==> src/rtl/snic_imem_loader.sv <==
// snic_imem_loader: AXI-Lite write initiator that loads program words
// into SNIC IMEM, holding the core via the boot word until load completes.
module snic_imem_loader #(
    parameter logic [31:0] IMEM_BASE       = 32'h0000_0000,
    parameter logic [31:0] IMEM_SIZE_BYTES = 32'h0001_0000,
    parameter int unsigned B_TIMEOUT       = 1024
) (
    input  logic        core_clk,
    input  logic        core_rst_n,
    input  logic        start,
    input  logic [31:0] s_word_tdata,
    input  logic        s_word_tvalid,
    output logic        s_word_tready,
    input  logic        s_word_tlast,
    output logic [31:0] m_axil_awaddr,
    output logic        m_axil_awvalid,
    input  logic        m_axil_awready,
    output logic [31:0] m_axil_wdata,
    output logic [3:0]  m_axil_wstrb,
    output logic        m_axil_wvalid,
    input  logic        m_axil_wready,
    input  logic [1:0]  m_axil_bresp,
    input  logic        m_axil_bvalid,
    output logic        m_axil_bready,
    output logic        busy,
    output logic        done,
    output logic        error,
    output logic [15:0] word_count
);

    typedef enum logic [3:0] {
        IDLE, HALT_REQ, HALT_RSP, FETCH, WR_REQ,
        WR_RSP, BOOT_REQ, BOOT_RSP, DONE, ERR
    } state_t;

    localparam logic [31:0] BOOT_ADDR = IMEM_BASE + IMEM_SIZE_BYTES - 32'd4;
    localparam logic [31:0] TO_LAST   = 32'(B_TIMEOUT) - 32'd1;

    state_t      state;
    state_t      state_n;
    logic [31:0] addr;
    logic [31:0] tcnt;
    logic        aw_pend;
    logic        w_pend;
    logic        last_q;

    logic idle_like;
    logic req_done;
    logic b_ok;
    logic b_bad;
    logic b_to;
    logic enter_req;

    assign idle_like = (state == IDLE) || (state == DONE) || (state == ERR);
    assign req_done  = (!aw_pend || m_axil_awready) && (!w_pend || m_axil_wready);
    assign b_ok      = m_axil_bvalid && (m_axil_bresp == 2'b00);
    assign b_bad     = m_axil_bvalid && (m_axil_bresp != 2'b00);
    assign b_to      = !m_axil_bvalid && (tcnt == TO_LAST);
    assign enter_req = (state_n != state) &&
                       ((state_n == HALT_REQ) || (state_n == WR_REQ) ||
                        (state_n == BOOT_REQ));

    assign m_axil_awvalid = aw_pend;
    assign m_axil_wvalid  = w_pend;
    assign m_axil_wstrb   = 4'hF;

    // state register
    always_ff @(posedge core_clk) begin
        if (!core_rst_n) state <= IDLE;
        else             state <= state_n;
    end

    // next-state: one write in flight, response gates the next step
    always_comb begin
        state_n = state;
        case (state)
            IDLE, DONE, ERR: if (start) state_n = HALT_REQ;
            HALT_REQ: if (req_done) state_n = HALT_RSP;
            HALT_RSP: begin
                if (b_ok)              state_n = FETCH;
                else if (b_bad || b_to) state_n = ERR;
            end
            FETCH: begin
                if (s_word_tvalid) begin
                    if (addr == BOOT_ADDR) state_n = ERR;
                    else                   state_n = WR_REQ;
                end
            end
            WR_REQ: if (req_done) state_n = WR_RSP;
            WR_RSP: begin
                if (b_ok)              state_n = last_q ? BOOT_REQ : FETCH;
                else if (b_bad || b_to) state_n = ERR;
            end
            BOOT_REQ: if (req_done) state_n = BOOT_RSP;
            BOOT_RSP: begin
                if (b_ok)              state_n = DONE;
                else if (b_bad || b_to) state_n = ERR;
            end
            default: state_n = IDLE;
        endcase
    end

    // state-decoded outputs
    always_comb begin
        s_word_tready = (state == FETCH);
        m_axil_bready = (state == HALT_RSP) || (state == WR_RSP) ||
                        (state == BOOT_RSP);
        busy          = !idle_like;
        done          = (state == DONE);
        error         = (state == ERR);
    end

    // datapath: address/data capture, handshake flags, counters
    always_ff @(posedge core_clk) begin
        if (!core_rst_n) begin
            addr          <= 32'd0;
            tcnt          <= 32'd0;
            aw_pend       <= 1'b0;
            w_pend        <= 1'b0;
            last_q        <= 1'b0;
            word_count    <= 16'd0;
            m_axil_awaddr <= 32'd0;
            m_axil_wdata  <= 32'd0;
        end else begin
            if (idle_like && start) begin
                addr       <= IMEM_BASE;
                word_count <= 16'd0;
            end
            if (enter_req) begin
                aw_pend <= 1'b1;
                w_pend  <= 1'b1;
            end else begin
                if (aw_pend && m_axil_awready) aw_pend <= 1'b0;
                if (w_pend && m_axil_wready)   w_pend  <= 1'b0;
            end
            if (enter_req) begin
                case (state_n)
                    HALT_REQ: begin
                        m_axil_awaddr <= BOOT_ADDR;
                        m_axil_wdata  <= 32'd0;
                    end
                    WR_REQ: begin
                        m_axil_awaddr <= addr;
                        m_axil_wdata  <= s_word_tdata;
                    end
                    default: begin
                        m_axil_awaddr <= BOOT_ADDR;
                        m_axil_wdata  <= 32'd1;
                    end
                endcase
            end
            if (state == FETCH && s_word_tvalid) last_q <= s_word_tlast;
            if (state == WR_RSP && b_ok) begin
                addr <= addr + 32'd4;
                if (word_count != 16'hFFFF) word_count <= word_count + 16'd1;
            end
            if (m_axil_bready && state_n == state) tcnt <= tcnt + 32'd1;
            else                                   tcnt <= 32'd0;
        end
    end

endmodule

==> config.mk <==
export PLATFORM = ihp-sg13g2
export DESIGN_NAME = snic_imem_loader
export DESIGN_NICKNAME = d
export VERILOG_FILES = /design/src/rtl/snic_imem_loader.sv
export SDC_FILE = /design/constraint.sdc
export NUM_CORES = 1
export LEC_CHECK = 0
export BUFFER_PORTS_ARGS = -buffer_cell sg13g2_buf_2
export CORE_MARGIN = 20
export CORE_UTILIZATION = 60
export CTS_BUF_LIST = sg13g2_buf_2 sg13g2_buf_4 sg13g2_buf_8
export CTS_CLUSTER_SIZE = 8
export DETAILED_ROUTE_END_ITERATION = 8
export PLACE_DENSITY_LB_ADDON = 0.05
export SLEW_MARGIN = 40
export SYNTH_ARGS = -nofsm -noshare
export SYNTH_HDL_FRONTEND = slang
export SYNTH_SLANG_ARGS = --single-unit
==> constraint.sdc <==
create_clock -name core_clk -period 5.3 [get_ports core_clk]
set_input_delay 0.265 -clock core_clk [delete_from_list [all_inputs] [get_ports core_clk]]
set_output_delay 0.265 -clock core_clk [all_outputs]
set_load 0.02 [all_outputs]
* Word-level counts from Yosys, hierarchy flattened
Index checks and enable logic that the tools add are counted.
** Storage, ports and cells
- Register bits after elaboration :: 151
- Bits of input ports :: 42
- Output and inout bits :: 91
- Logic and storage cells :: 84
** Cells by class
- Add/subtract/negate cells :: 3
- Equality and inequality tests :: 17
- Mux-type cells :: 23
- Reduce and logical (&&, ||, !) cells :: 32
** Operators with widths (number)
- 32-bit 2-to-1 mux :: 3
- 32-bit case mux with 2 select lines :: 1
- 16-bit 2-to-1 mux :: 3
- 4-bit 2-to-1 mux :: 10
- 32-bit by 1-bit adder with 32-bit output (second input constant) :: 1
- 32-bit by 3-bit adder with 32-bit output (second input constant) :: 1
- 32-bit by 10-bit equality test with 1-bit output (second input constant) :: 1
- 32-bit by 16-bit equality test with 1-bit output (second input constant) :: 1
- 4-bit case mux with 8 select lines :: 1
- 4-bit by 3-bit equality test with 1-bit output (second input constant) :: 6
- 16-bit by 1-bit adder with 16-bit output (second input constant) :: 1
- 16-bit inequality test (second input constant) :: 1
- 1-bit logical AND :: 11
- 1-bit logical OR :: 9
- 4-bit by 1-bit equality test with 1-bit output (second input constant) :: 2
- 4-bit by 2-bit equality test with 1-bit output (second input constant) :: 2
- 4-bit equality test (second input constant) :: 2
- 2-bit nonzero test :: 4
- 4-bit equality test :: 1
- 1-bit logical NOT :: 4
- 4-bit logical NOT :: 1
- 1-bit 2-to-1 mux :: 4
- 4-bit inequality test :: 1
- 3-bit 2-to-1 mux :: 1
- 3 further kinds :: 3

* Logic depth before layout (Yosys ltp)
Gate-level depths: netlist of the first run.
- Depth in word-level cells :: 11
- Gate-level depth with buffers :: 13
- Mapped depth without buffers :: 8

* Worst setup path after synthesis of the first run
Ideal clock, no wire load.
- Kind :: register to register
- From :: register word_count[0]
- To :: register word_count[3]
- Setup time :: 123 ps
- Arrival :: 1618 ps
- Data required time :: 5177 ps
- Setup slack :: 3560 ps
- Stages on the path, launching flop included :: 13
- Path buffers :: 4
- Clock period less this slack :: 1740 ps
- Cells stage by stage :: dfrbpq_1 -> buf_2 -> nand3_1 -> or4_1 -> buf_1 -> nor3_2 -> nand4_1 -> or3_1 -> buf_2 -> buf_4 -> o21ai_1 -> a22oi_1 -> nor2_1
** On the way
- Cells in the longest elaborated chain, start to end :: 3
- Elaborated cells between the ends (all ways) :: 4
- Those cells by class :: add/sub (1); eq/ne (1); mux (2)
** Ends and longest elaborated chain
- start: declaration :: line 28 : output logic [15:0] word_count
- start signal: assignment :: line 155 : if (word_count != 16'hFFFF) word_count <= word_count + 16'd1;
- 16-bit by 1-bit adder with 16-bit output / 16-bit inequality test (equally long branches) :: line 155
- 16-bit 2-to-1 mux * :: line 155
- 16-bit 2-to-1 mux * :: line 153 : if (state == WR_RSP && b_ok) begin
Every way passes the cells marked *; elsewhere a longest branch is shown, timed or not.
A chain may end at the register's enable or synchronous reset.

* Final worst setup path of the first run
- From :: register addr[14]
- To :: register m_axil_wdata[20]
** On the way
- Cells in the longest elaborated chain, start to end :: 8
- Elaborated cells between the ends (all ways) :: 12
- Those cells by class :: eq/ne (5); mux (4); reduce/logical (3)
** Ends and longest elaborated chain
- start: declaration :: line 41 : logic [31:0] addr;
- start signal: assignment :: line 154 : addr <= addr + 32'd4;
- 32-bit by 16-bit equality test with 1-bit output * :: line 85 : if (addr == BOOT_ADDR) state_n = ERR;
- 4-bit 2-to-1 mux * :: line 85
- 4-bit 2-to-1 mux * :: line 84 : if (s_word_tvalid) begin
- 4-bit case mux with 8 select lines * :: line 76 : case (state)
- 4-bit by 1-bit equality test with 1-bit output / 4-bit by 3-bit equality test with 1-bit output (equally long branches) :: line 60, 137
- 1-bit logical OR (2 in series) :: line 60 : ((state_n == HALT_REQ) || (state_n == WR_REQ) ||
- 1-bit logical AND :: line 59 : assign enter_req = (state_n != state) &&
- end signal: assignment :: line 144 : m_axil_wdata <= s_word_tdata;
- end: declaration :: line 18 : output logic [31:0] m_axil_wdata,
Marks and branches as above.

==> flow_metrics.tcl, run 1 <==
set metrics [dict create \
    num_vias 6545 \
    irDropWorstVdd_uv 2600 \
    worstPathArrival_ps 2830 \
    drive_gt1_share_pct 15.7 \
    initial_core_util_pct 62.1 \
    synth_cells 867 \
    cts_setup_buffers 0 \
    start_kind "register" \
    slew_headroom_pct 79.9 \
    max_stage_delay_ps 310 \
    cp_top_family "simple AND/OR/NAND/NOR gates" \
    clock_latency_ps 310 \
    port-buffer-count 126 \
    reg2reg_slack_ps 2650 \
    die_y_um 192 \
    rsz0062_at_grt "no" \
    holdBufCountCts 0 \
    ctsResizeCount 0 \
    hold_ws_ps 136 \
    setup_tns_ps 0 \
    worstMarginPinSlew_ps 505 \
    required_ps 5470 \
    power.density_nw_per_um2 166 \
    finalCritPeriodShare_pct 50.0 \
    num_rows 39 \
    ys_types 40 \
    min-delay-path-class "primary input to register" \
    pin_count 133 \
    fin_total_pwr_uw 2840 \
    cp.depth 13 \
    die_area_um2 37000 \
    cts_tree "built" \
    wl_metal2_mm 14.6 \
    clkSlewWorstSetupHoldPaths_ps 20 \
    layout_commonest_cell "tiehi" \
    regToRegEndpoint "m_axil_wdata[20]" \
    cap_violations 0 \
    ant_nets 0 \
    r2r_start "addr[14]" \
    drv_slew 0 \
    antenna_found_initial 0 \
    core-area_um2 22400 \
    skew_ps 11.9 \
    mappedNetlistArea_um2 13900 \
    drt_wl_total_mm 26.0 \
    track_usage_pct 9.42 \
    utilization_pct 76.2 \
    hold_viol 0 \
    fin_ws_ps 2650 \
    end_kind "register" \
    cp_cell_sequence "nand4_1 -> nor4_2 -> nand3_1 -> a221oi_1 -> nor3_1 -> a21oi_2 -> buf_1 -> buf_1 -> buf_1 -> buf_1 -> buf_1 -> nand3_1 -> o21ai_1" \
    wl_metal3_mm 10.9 \
    wl_per_cell_um 21.8 \
    clk_path_buf_depth 3 \
    fp.dieW_um 192 \
    place_congestion 0.532 \
    areaGrowthSynthToFinish_pct 22.7 \
    status "complete, but fails checks" \
    layout_common_cells "tiehi (151), dfrbpq_1 (147), buf_2 (126), nand2_1 (100), o21ai_1 (97)" \
    min-delay-start "s_word_tdata[25]" \
    overflow 0 \
    drc_errors 0 \
    period_minus_slack_ps 2650 \
    numClockSinks 147 \
    power_leakage_uw 0.428 \
    min_path_cells 3 \
    cp_num_buf_inv 5 \
    ys_warn_count 1 \
    grt_pass1_vias 6549 \
    nWellTaps 0 \
    hpwlAfterDp_mm 20.2 \
    vias_per_cell 5.48 \
    syn-mean-instance-area_um2 16.1 \
    violations "fanout limit" \
    critical-path-slowest-cell "a221oi_1" \
    wl_metal4_um 571 \
    ys_ff_latch 147 \
    drv_fanout 1 \
    clock-root-buffer "buf_8" \
    antennaDiodeCount 0 \
    cp_common_cell "buf_1" \
    nets 1225 \
    firstDrtPassIters 4 \
    criticalPathCategory "register to register" \
    ff2ff_path_depth 13 \
    finalSetupViolCount 0 \
    path_max_fanout 8 \
    ys_seq_area_share_pct 51.7 \
    grt_max_degree 17 \
    first_iter_violations 335 \
    grt_pass1_wl_mm 40.9 \
    worst_hold_path.endpoint "m_axil_wdata[25]" \
    htreeDepth 5 \
    timing.fmax_ghz 0.377 \
    dp_slack_ps 2680 \
    cts_buffers 49 \
]
[power breakdown]
| part | total, uW | switching, uW | internal (uW) |
|---|---|---|---|
| combinational | 249 | 171 | 78.8 |
| sequential | 1560 | 11.9 | 1550 |
| clock | 1040 | 353 | 683 |
| total | 2840 | 535 | 2310 |
[layer usage]
layer	global-route usage [%]	part of all wire [%]	vias to the layer above
Metal5	0	0	-
Metal1	-	-	3560
Metal3	14.3	42	119
Metal2	24.5	56	2866
Metal4	0.0122	2.2	0
[synth_stat cells, drive strengths merged]
master,number,share of area (%)
and3,7,0.64
nor2,80,4.2
and4,5,0.53
or4,2,0.21
a21o,7,0.64
a22oi,17,1.3
nand2,100,5.2
nand3b,5,0.46
tiehi,1,0.052
and2,10,0.65
nor4,16,1.6
tielo,1,0.052
mux2,11,1.4
or3,6,0.55
dfrbpq,147,52
nand3,75,4.9
buf,75,5.4
dlygate4sd2,1,0.10
inv,45,1.8
nor3,13,0.95
xnor2,17,1.8
o21ai,97,6.3
or2,11,0.74
nand2b,17,1.1
a221oi,4,0.42
xor2,15,1.6
a21oi,47,3.1
nand4,24,1.9
nor2b,11,0.72
[state kept, by name, indices dropped and copies added (netlist names), 4 cells and up]
register,flops
addr,30
tcnt,32
m_axil_wdata,32
state,4
m_axil_awaddr,30
word_count,16
[stage by stage]
| step | instance area (um^2) | instances |
|---|---|---|
| after floorplan | 15000 | 1018 |
| after global placement | 15900 | 1132 |
| after detailed placement | 15900 | 1132 |
| after CTS | 17100 | 1194 |
| after global routing | 17100 | 1194 |
| final | 17100 | 1194 |
[kinds of logic after synthesis]
group	Yosys count	synth area share [%]
muxes	11	1.43
and+or+nand+nor	382	24.3
buffers and inverters	121	7.33
DFF	147	51.7
other	2	0.104
AOI/OAI and AO/OA	172	11.8
xor gates and xnor gates	32	3.33
[layout make-up]
type,instances,area [um^2]
fillers,1005,5340
multi-input cells,597,5700
inverters,45,250
clock buffers,49,1160
flip-flops and latches,147,7200
repair buffers,190,1610
tie cells,153,1110
clock inverters,13,70.8
[how the worst max path moves through the flow]
stage	startpoint	end	slack, ps
floorplan	word_count[0]	word_count[3]	3560
global placement	addr[14]	m_axil_wdata[22]	2820
detailed placement	addr[14]	m_axil_wdata[19]	2680
CTS	addr[14]	m_axil_wdata[19]	2660
global route	addr[14]	m_axil_wdata[19]	2400
finish	addr[14]	m_axil_wdata[20]	2650
[worst min-delay path, stage by stage]
cell     delay (ps)
buf_2            60
nand2_1          30
o21ai_1          50
(Power assumes the default switching activity.)
==> run 2: changes to the inputs <==
CORE_UTILIZATION = 53   (was 60)
clock period = 2.4 ns   (was 5.3 ns; I/O delays follow)
==> flow_metrics.tcl, run 2 (synthesis results as in run 1) <==
set metrics [dict create \
    criticalPathCategory "register to register" \
    p_comb_share_pct 9.7 \
    power_leakage_uw 0.602 \
    cts_buffers 49 \
    nets 1268 \
    min-delay-path-class "primary input to register" \
    nFillCells 1226 \
    clock-root-buffer "buf_8" \
    reg.largest.list "m_axil_wdata: 32 flops, tcnt: 32 flops" \
    swShare_pct 18.8 \
    internal_power_uw 5140 \
    status "complete, but fails checks" \
    track_usage_pct 9.07 \
    firstDrtPassIters 4 \
    fin_ws_ps 218 \
    seqCellArea_um2 7200 \
    vias_per_cell 5.47 \
    initial_core_util_pct 54.3 \
    grt_pass1_wl_mm 44.1 \
    seqPwrFrac_pct 54.2 \
    violations "fanout limit" \
    hold_viol 0 \
    drv_fanout 1 \
    clock_latency_ps 310 \
    end_kind "register" \
    p_clk_share_pct 36.1 \
    slew_headroom_pct 84.7 \
    rsz0062_at_grt "no" \
    first_iter_violations 336 \
    clkSlewWorstSetupHoldPaths_ps 30 \
    overflow 0 \
    cap_violations 0 \
    dp_slack_ps 232 \
    core-area_um2 25700 \
    period_minus_slack_ps 2180 \
    antennaDiodeCount 0 \
    htreeDepth 5 \
    setup_tns_ps 0 \
    finalCritPeriodShare_pct 90.9 \
    nWellTaps 0 \
    port-buffer-count 126 \
    cts_tree "built" \
    path_max_fanout 8 \
    layout_commonest_cell "tiehi" \
    areaGrowthSynthToFinish_pct 27.5 \
    power.density_nw_per_um2 357 \
    layout_common_cells "tiehi (151), dfrbpq_1 (147), buf_2 (137), nand2_1 (100), o21ai_1 (97)" \
    min_path_cells 3 \
    antenna_found_initial 0 \
    num_vias 6761 \
    grt_max_degree 17 \
    worstMarginPinSlew_ps 384 \
    drc_errors 0 \
    p_switching_uw 1190 \
    place_congestion 0.587 \
    ant_nets 0 \
    num_rows 42 \
    die_area_um2 40900 \
    wl_per_cell_um 22.4 \
    drv_slew 0 \
    finalSetupViolCount 0 \
    ctsResizeCount 0 \
    clk_path_buf_depth 3 \
    ff2ff_path_depth 11 \
    skew_ps 8.83 \
    drt_wl_total_mm 27.8 \
    irDropWorstVdd_uv 9550 \
    fp.dieW_um 202 \
    grt_pass1_vias 6898 \
    drive_gt1_share_pct 16.4 \
    pin_count 133 \
    die_y_um 202 \
    numClockSinks 147 \
    required_ps 2560 \
    multi_input_area_um2 5700 \
    hpwlAfterDp_mm 20.8 \
    worstPathArrival_ps 2350 \
    timing.fmax_ghz 0.458 \
    start_kind "register" \
]
run 2: metrics by stage:
stage / power [uW] / instance area [um^2] / utilization [%] / instances / hold slack, ps
2_1_floorplan: 3850 / 15000 / - / 1018 / 225
6_report: 6340 / 17800 / 69.2 / 1237 / 92.8
3_3_place_gp: 4040 / 16000 / 62.4 / 1144 / 274
4_1_cts: 6360 / 17800 / 69.2 / 1237 / 85.7
3_5_place_dp: 4040 / 16000 / 62.4 / 1144 / 279
5_1_grt: 6560 / 17800 / 69.2 / 1237 / 84.2
run 2: final timing paths:
kind                                       start          endpoint  slack (ps)
worst min register to register  m_axil_wdata[10]  m_axil_wdata[10]         280
worst min-delay path              m_axil_awready    m_axil_awvalid          90
worst max register to register          addr[14]  m_axil_wdata[26]         220
worst max-delay path                    addr[14]  m_axil_wdata[26]         220
run 2: area by class of cell:
type                       instances  area share [%]
clock buffer                      49            6.51
clock inverter                    13           0.398
inverter                          45            1.41
multi-input combinational        597            32.1
sequential                       147            40.5
tie                              153            6.25
timing repair buffer             233            12.8
run 2: power by group through the flow:
stage	sequential [uW]	combinational, uW	clock (uW)
2_1_floorplan	3490	356	0
3_3_place_gp	3460	577	0
3_5_place_dp	3460	580	0
4_1_cts	3440	614	2310
5_1_grt	3440	684	2430
6_report	3440	616	2290
run 2: critical path: stages, from the launching register on:
cell and delay (ps):
dfrbpq_1 220, nand4_1 240, nor4_2 280, nand3_1 180, a221oi_1 220, nor3_1 80, a21oi_2 180, buf_8 140
buf_4 110, buf_1 160, nand3_1 140, o21ai_1 70
run 2: per-layer routing:
layer / up-vias / wire length [um] / GRT usage (%) / share of wire, %
Metal5: - / 0 / 0 / 0
Metal2: 2988 / 15500 / 23.5 / 56
Metal4: 0 / 601 / 0.129 / 2.2
Metal3: 133 / 11600 / 13.8 / 42
Metal1: 3640 / - / - / -
run 2: what timing repair did:
item | in CTS | in global routing
setup endpoints to repair | 0 | 0
setup buffers | 0 | 0
hold endpoints to repair | 31 | 0
hold buffers | 31 | 0
